$ cat src/rtl/fb_pixel_writer.sv
// Frame loader: turns a valid/ready pixel stream into row-major writes on the frame RAM
// write port, with end-of-frame pulse and sticky framing-error flags.
module fb_pixel_writer #(
    parameter int IMG_W  = 400,
    parameter int IMG_H  = 400,
    parameter int ADDR_W = 18,
    parameter int DATA_W = 8
) (
    input  logic              clk,
    input  logic              reset,
    input  logic              start,
    input  logic              s_valid,
    input  logic [DATA_W-1:0] s_data,
    input  logic              s_last,
    output logic              s_ready,
    output logic [ADDR_W-1:0] wraddress,
    output logic [DATA_W-1:0] data,
    output logic              wren,
    output logic              busy,
    output logic              done,
    output logic              err_short,
    output logic              err_long,
    output logic [9:0]        col,
    output logic [9:0]        row
);

    localparam int unsigned       TOTAL     = IMG_W * IMG_H;
    localparam logic [ADDR_W-1:0] LAST_ADDR = ADDR_W'(TOTAL - 1);
    localparam logic [ADDR_W-1:0] ADDR_ONE  = ADDR_W'(1);
    localparam logic [9:0]        LAST_COL  = 10'(IMG_W - 1);
    localparam logic [9:0]        CNT_ONE   = 10'(1);

    typedef enum logic [1:0] {IDLE, LOAD, FINISH} state_t;

    state_t              state_reg, state_next;
    logic [ADDR_W-1:0]   addr_reg;
    logic [9:0]          col_cnt_reg, row_cnt_reg;
    logic [ADDR_W-1:0]   wraddress_reg;
    logic [DATA_W-1:0]   data_reg;
    logic                wren_reg, err_short_reg, err_long_reg;
    logic [9:0]          col_reg, row_reg;
    logic                accept, at_last, load_start;

    assign accept     = s_valid && s_ready;
    assign at_last    = (addr_reg == LAST_ADDR);
    assign load_start = (state_reg == IDLE) && start;

    always_ff @(posedge clk) begin
        if (reset) begin
            state_reg <= IDLE;
        end else begin
            state_reg <= state_next;
        end
    end

    always_comb begin
        state_next = state_reg;
        s_ready    = 1'b0;
        busy       = 1'b0;
        done       = 1'b0;
        case (state_reg)
            IDLE: begin
                if (start) state_next = LOAD;
            end
            LOAD: begin
                s_ready = 1'b1;
                busy    = 1'b1;
                // The final address ends the frame whether or not s_last came with it.
                if (accept && (at_last || s_last)) state_next = FINISH;
            end
            FINISH: begin
                done       = 1'b1;
                state_next = IDLE;
            end
            default: state_next = IDLE;
        endcase
    end

    always_ff @(posedge clk) begin
        if (reset) begin
            addr_reg      <= '0;
            col_cnt_reg   <= '0;
            row_cnt_reg   <= '0;
            wraddress_reg <= '0;
            data_reg      <= '0;
            wren_reg      <= 1'b0;
            col_reg       <= '0;
            row_reg       <= '0;
            err_short_reg <= 1'b0;
            err_long_reg  <= 1'b0;
        end else begin
            wren_reg <= accept;
            if (load_start) begin
                addr_reg      <= '0;
                col_cnt_reg   <= '0;
                row_cnt_reg   <= '0;
                err_short_reg <= 1'b0;
                err_long_reg  <= 1'b0;
            end else if (accept) begin
                wraddress_reg <= addr_reg;
                data_reg      <= s_data;
                col_reg       <= col_cnt_reg;
                row_reg       <= row_cnt_reg;
                // Counters park on the final pixel so the address never runs past the image.
                if (!at_last) begin
                    addr_reg <= addr_reg + ADDR_ONE;
                    if (col_cnt_reg == LAST_COL) begin
                        col_cnt_reg <= '0;
                        row_cnt_reg <= row_cnt_reg + CNT_ONE;
                    end else begin
                        col_cnt_reg <= col_cnt_reg + CNT_ONE;
                    end
                end
                if (s_last && !at_last) err_short_reg <= 1'b1;
                if (at_last && !s_last) err_long_reg  <= 1'b1;
            end
        end
    end

    assign wraddress = wraddress_reg;
    assign data      = data_reg;
    assign wren      = wren_reg;
    assign col       = col_reg;
    assign row       = row_reg;
    assign err_short = err_short_reg;
    assign err_long  = err_long_reg;

endmodule

$ cat config.mk
export PLATFORM = ihp-sg13g2
export DESIGN_NAME = fb_pixel_writer
export DESIGN_NICKNAME = d
export VERILOG_FILES = /design/src/rtl/fb_pixel_writer.sv
export SDC_FILE = /design/constraint.sdc
export NUM_CORES = 1
export LEC_CHECK = 0
export BUFFER_PORTS_ARGS = -buffer_cell sg13g2_buf_4
export CAP_MARGIN = 20
export CORE_MARGIN = 20
export CORE_UTILIZATION = 57
export DETAILED_ROUTE_END_ITERATION = 7
export HOLD_SLACK_MARGIN = 0.02
export PLACE_DENSITY = 0.78
export SYNTH_ARGS = -nofsm -noshare
export SYNTH_HDL_FRONTEND = slang
export SYNTH_SLANG_ARGS = --single-unit
$ cat constraint.sdc
create_clock -name clk -period 1.7 [get_ports clk]
set_clock_uncertainty 0.1 [all_clocks]
set_input_delay 0.255 -clock clk [delete_from_list [all_inputs] [get_ports clk]]
set_output_delay 0.255 -clock clk [all_outputs]
set_load 0.01 [all_outputs]
==> key figures <==
Run status
  • Status: finished with violations
  • Failing checks: max-fanout violations

Global routing
  • Vias in the first global route: 3586
  • Gr ovfl total: 0
  • Largest net degree at the start of global routing: 17
  • GRT Resource Usage Total: 8.161%
  • First-pass GRT wire length: 22.60 mm
  • Initial antenna violation count: 0

Clocking
  • CTS Buf Count: 17
  • Clk Latency, worst-skew pair: 0.33 ns
  • CTS sink cnt: 89
  • Post-CTS Setup Inserts: 0
  • CTS tree: done
  • CTS resizes: 0
  • Htree depth: 4
  • Clk slew on worst S/H paths: 0.03 ns
  • Clock tree root buffer cell: buf_4
  • CTS max path bufs: 2

Yosys
  • Synth warnings: 1
  • Sequential-to-total area share from yosys stat: 57.54%
  • Simple-gate area share of the yosys netlist: 24.66%
  • Area leader, netlist: dfrbpq_1
  • Compound-Gate Fraction of Synth Area: 10.82%
  • Post-synth cell types: 32
  • Avg Synthesized Cell Area: 16.88 sq um
  • Yosys reg bits: 89
  • Area contributors post-synth: dfrbpq_1, nand2_1, a21oi_1, nor2_1, o21ai_1
  • Cell area after synthesis: 7577 sq um
  • Post-synthesis xor/xnor area fraction: 2.682%
  • Mux cell area share after synthesis: 0.9579%
  • Yosys top cell area share: 57.54%
  • Mapped Cells: 449
  • Largest family of logic cells by synthesized area: simple AND/OR/NAND/NOR gates

Placement
  • Placed wire-length estimate: 10.76 mm
  • Pre-CTS WS: 0.1623 ns
  • Placed insts: 616
  • Placer Congestion: 0.5098
  • Input/output buffers: 64

Cells and area
  • Nets: 659
  • Fin cells: 651
  • Share of cells above drive strength 1: 13.67%
  • Area Growth Syn to Fin: 30.12%
  • Antenna Cells: 0

Floorplan
  • Die ar.: 24120 sq um
  • Row count: 29
  • Initial cell density of the core: 60.25%
  • Well tap count: 0
  • Top Ports: 65
  • Die width: 155.3 um
  • Die height: 155.3 um
  • Core Box Area: 12580 sq um

Hold path
  • Worst hold path class: in -> reg

Routing
  • Initial DRC Count: 149
  • Routed len/inst: 21.26 um
  • Post-DRT Antenna Nets: 0
  • DR vias/cell: 5.300
  • DRC: 0
  • Final WL: 13.84 mm
  • Router iterations before antenna repair: 4
  • Vias post-DR: 3450

Worst setup path
  • CP cell instances: nand4_1, nor4_1, o21ai_1, buf_4, buf_1, or4_1, o21ai_1
  • Crit Path Class: reg -> reg
  • Most common cell on crit path: o21ai_1
  • Crit start category: flop
  • Crit end category: flop
  • CP Buf/Inv Count: 2
  • Critical path peak fanout: 8
  • Crit-path slowest cell: nor4_1
  • CP arrival: 1.67 ns
  • CP required: 1.80 ns
  • Crit path max-delay family: simple AND/OR/NAND/NOR gates
  • Slowest stage delay, CP: 0.29 ns

Power
  • Leakage power: 230.0 nW
  • P per Cell Area: 432.3 nW/um^2
  • Peak VDD IR: 0.006709 V

Timing
  • Hold slack: 0.08786 ns
  • RSZ-0062 raised after global routing: false
  • Final hold viol count: 0
  • Slew headroom: 84.54%
  • Final worst setup slack: 0.1339 ns
  • Count of final setup violators: 0
  • Worst-Margin Slew: 0.3876 ns
  • Minimum clock period: 1.566 ns
  • Max frequency: 638.5 MHz
  • Slew Limit Fails: 0
  • Tcrit/Tclk final: 92.12%
  • Max-fanout violation count: 1
  • Setup TNS: 0 ns

Flow run
  • Max cap viols: 0
## final timing paths
path | from | end | slack [ns] | depth (start not counted)
worst max register to register | col_cnt_reg[0]$_SDFFE_PP0P_ | row_cnt_reg[1]$_SDFFE_PP0P_ | 0.13 | 7
worst min-delay path | s_valid | state_reg[0]$_SDFFE_PP0P_ | 0.09 | 4
worst max-delay path | col_cnt_reg[0]$_SDFFE_PP0P_ | row_cnt_reg[1]$_SDFFE_PP0P_ | 0.13 | 7
worst min register to register | err_long$_SDFFE_PP0P_ | err_long$_SDFFE_PP0P_ | 0.19 | 2
## where the power goes
group / internal [mW] / switching (mW) / total [mW]
Combinational: 0.0629 / 0.106 / 0.168
Clock: 0.722 / 0.516 / 1.24
Sequential: 2.85 / 0.00839 / 2.86
## routing by layer
layer / routed length, um / vias up / GRT usage (%)
Metal1: - / 1897 / -
Metal2: 7791 / 1494 / 22.05
Metal3: 5752 / 59 / 11.84
Metal4: 299 / 0 / 0.01919
Metal5: 0 / - / 0
## per-stage QoR
step	instance area [sq um]	util [%]	total power, mW
global placement	9250	73.55	3.032
global route	9859	78.40	4.393
detailed placement	9250	73.55	3.036
floorplan	8216	-	2.970
finish	9859	78.40	4.262
CTS	9859	78.40	4.288
## logic make-up (layout without fill, tap and decap cells)
kind of cell / count (synthesis) / count (layout)
buffers and inverters: 34 / 148
DFF: 89 / 89
xor gates and xnor gates: 14 / 14
and+or+nand+nor: 217 / 217
other: 1 / 89
muxes: 4 / 4
AOI/OAI and AO/OA: 90 / 90
## cell usage in the layout, fill, tap and decap left out, drive strengths merged, types with 9 or more instances in the layout
cell         instances
dfrbpq              89
a21oi               66
nand2              111
tiehi               89
inv                 14
o21ai               23
nand4                9
nor2                34
dlygate4sd3         11
buf                123
xor2                 9
## synth_stat cells
master,number
dfrbpq_1,89
or3_1,7
nor3_2,1
buf_2,2
nand3_1,6
or4_2,2
tiehi,1
nand2b_1,2
or2_1,4
and4_1,3
nor4_1,5
a21oi_1,66
nor4_2,1
nor2_1,34
and3_1,1
buf_4,1
nor2b_2,2
and3_2,1
o21ai_1,23
nand2_1,111
xnor2_1,5
nand4_1,9
and2_1,8
inv_1,7
nand3b_1,4
a21o_1,1
mux2_1,4
nor2b_1,4
or4_1,6
xor2_1,9
nor3_1,6
buf_1,24
## worst register-to-register path, stage delays in order, from the launching register on
cell and delay, ns:
dfrbpq_1 0.28, nand4_1 0.20, nor4_1 0.29, o21ai_1 0.10, buf_4 0.12, buf_1 0.13
or4_1 0.18, o21ai_1 0.04
## area by class of cell
class / count / area, sq um
multi-input combinational: 325 / 2965
fill: 530 / 2716
timing repair buffer: 117 / 1421
tie: 89 / 645.9
sequential: 89 / 4360
inverter: 7 / 38.10
clock inverter: 7 / 38.10
clock buffer: 17 / 391.9
## timing repair
action	CTS	global route
endpoints found under the hold margin	14	0
hold buffers	11	0
setup endpoints to repair	0	0
No activity file was read; power rests on OpenSTA's default activity.
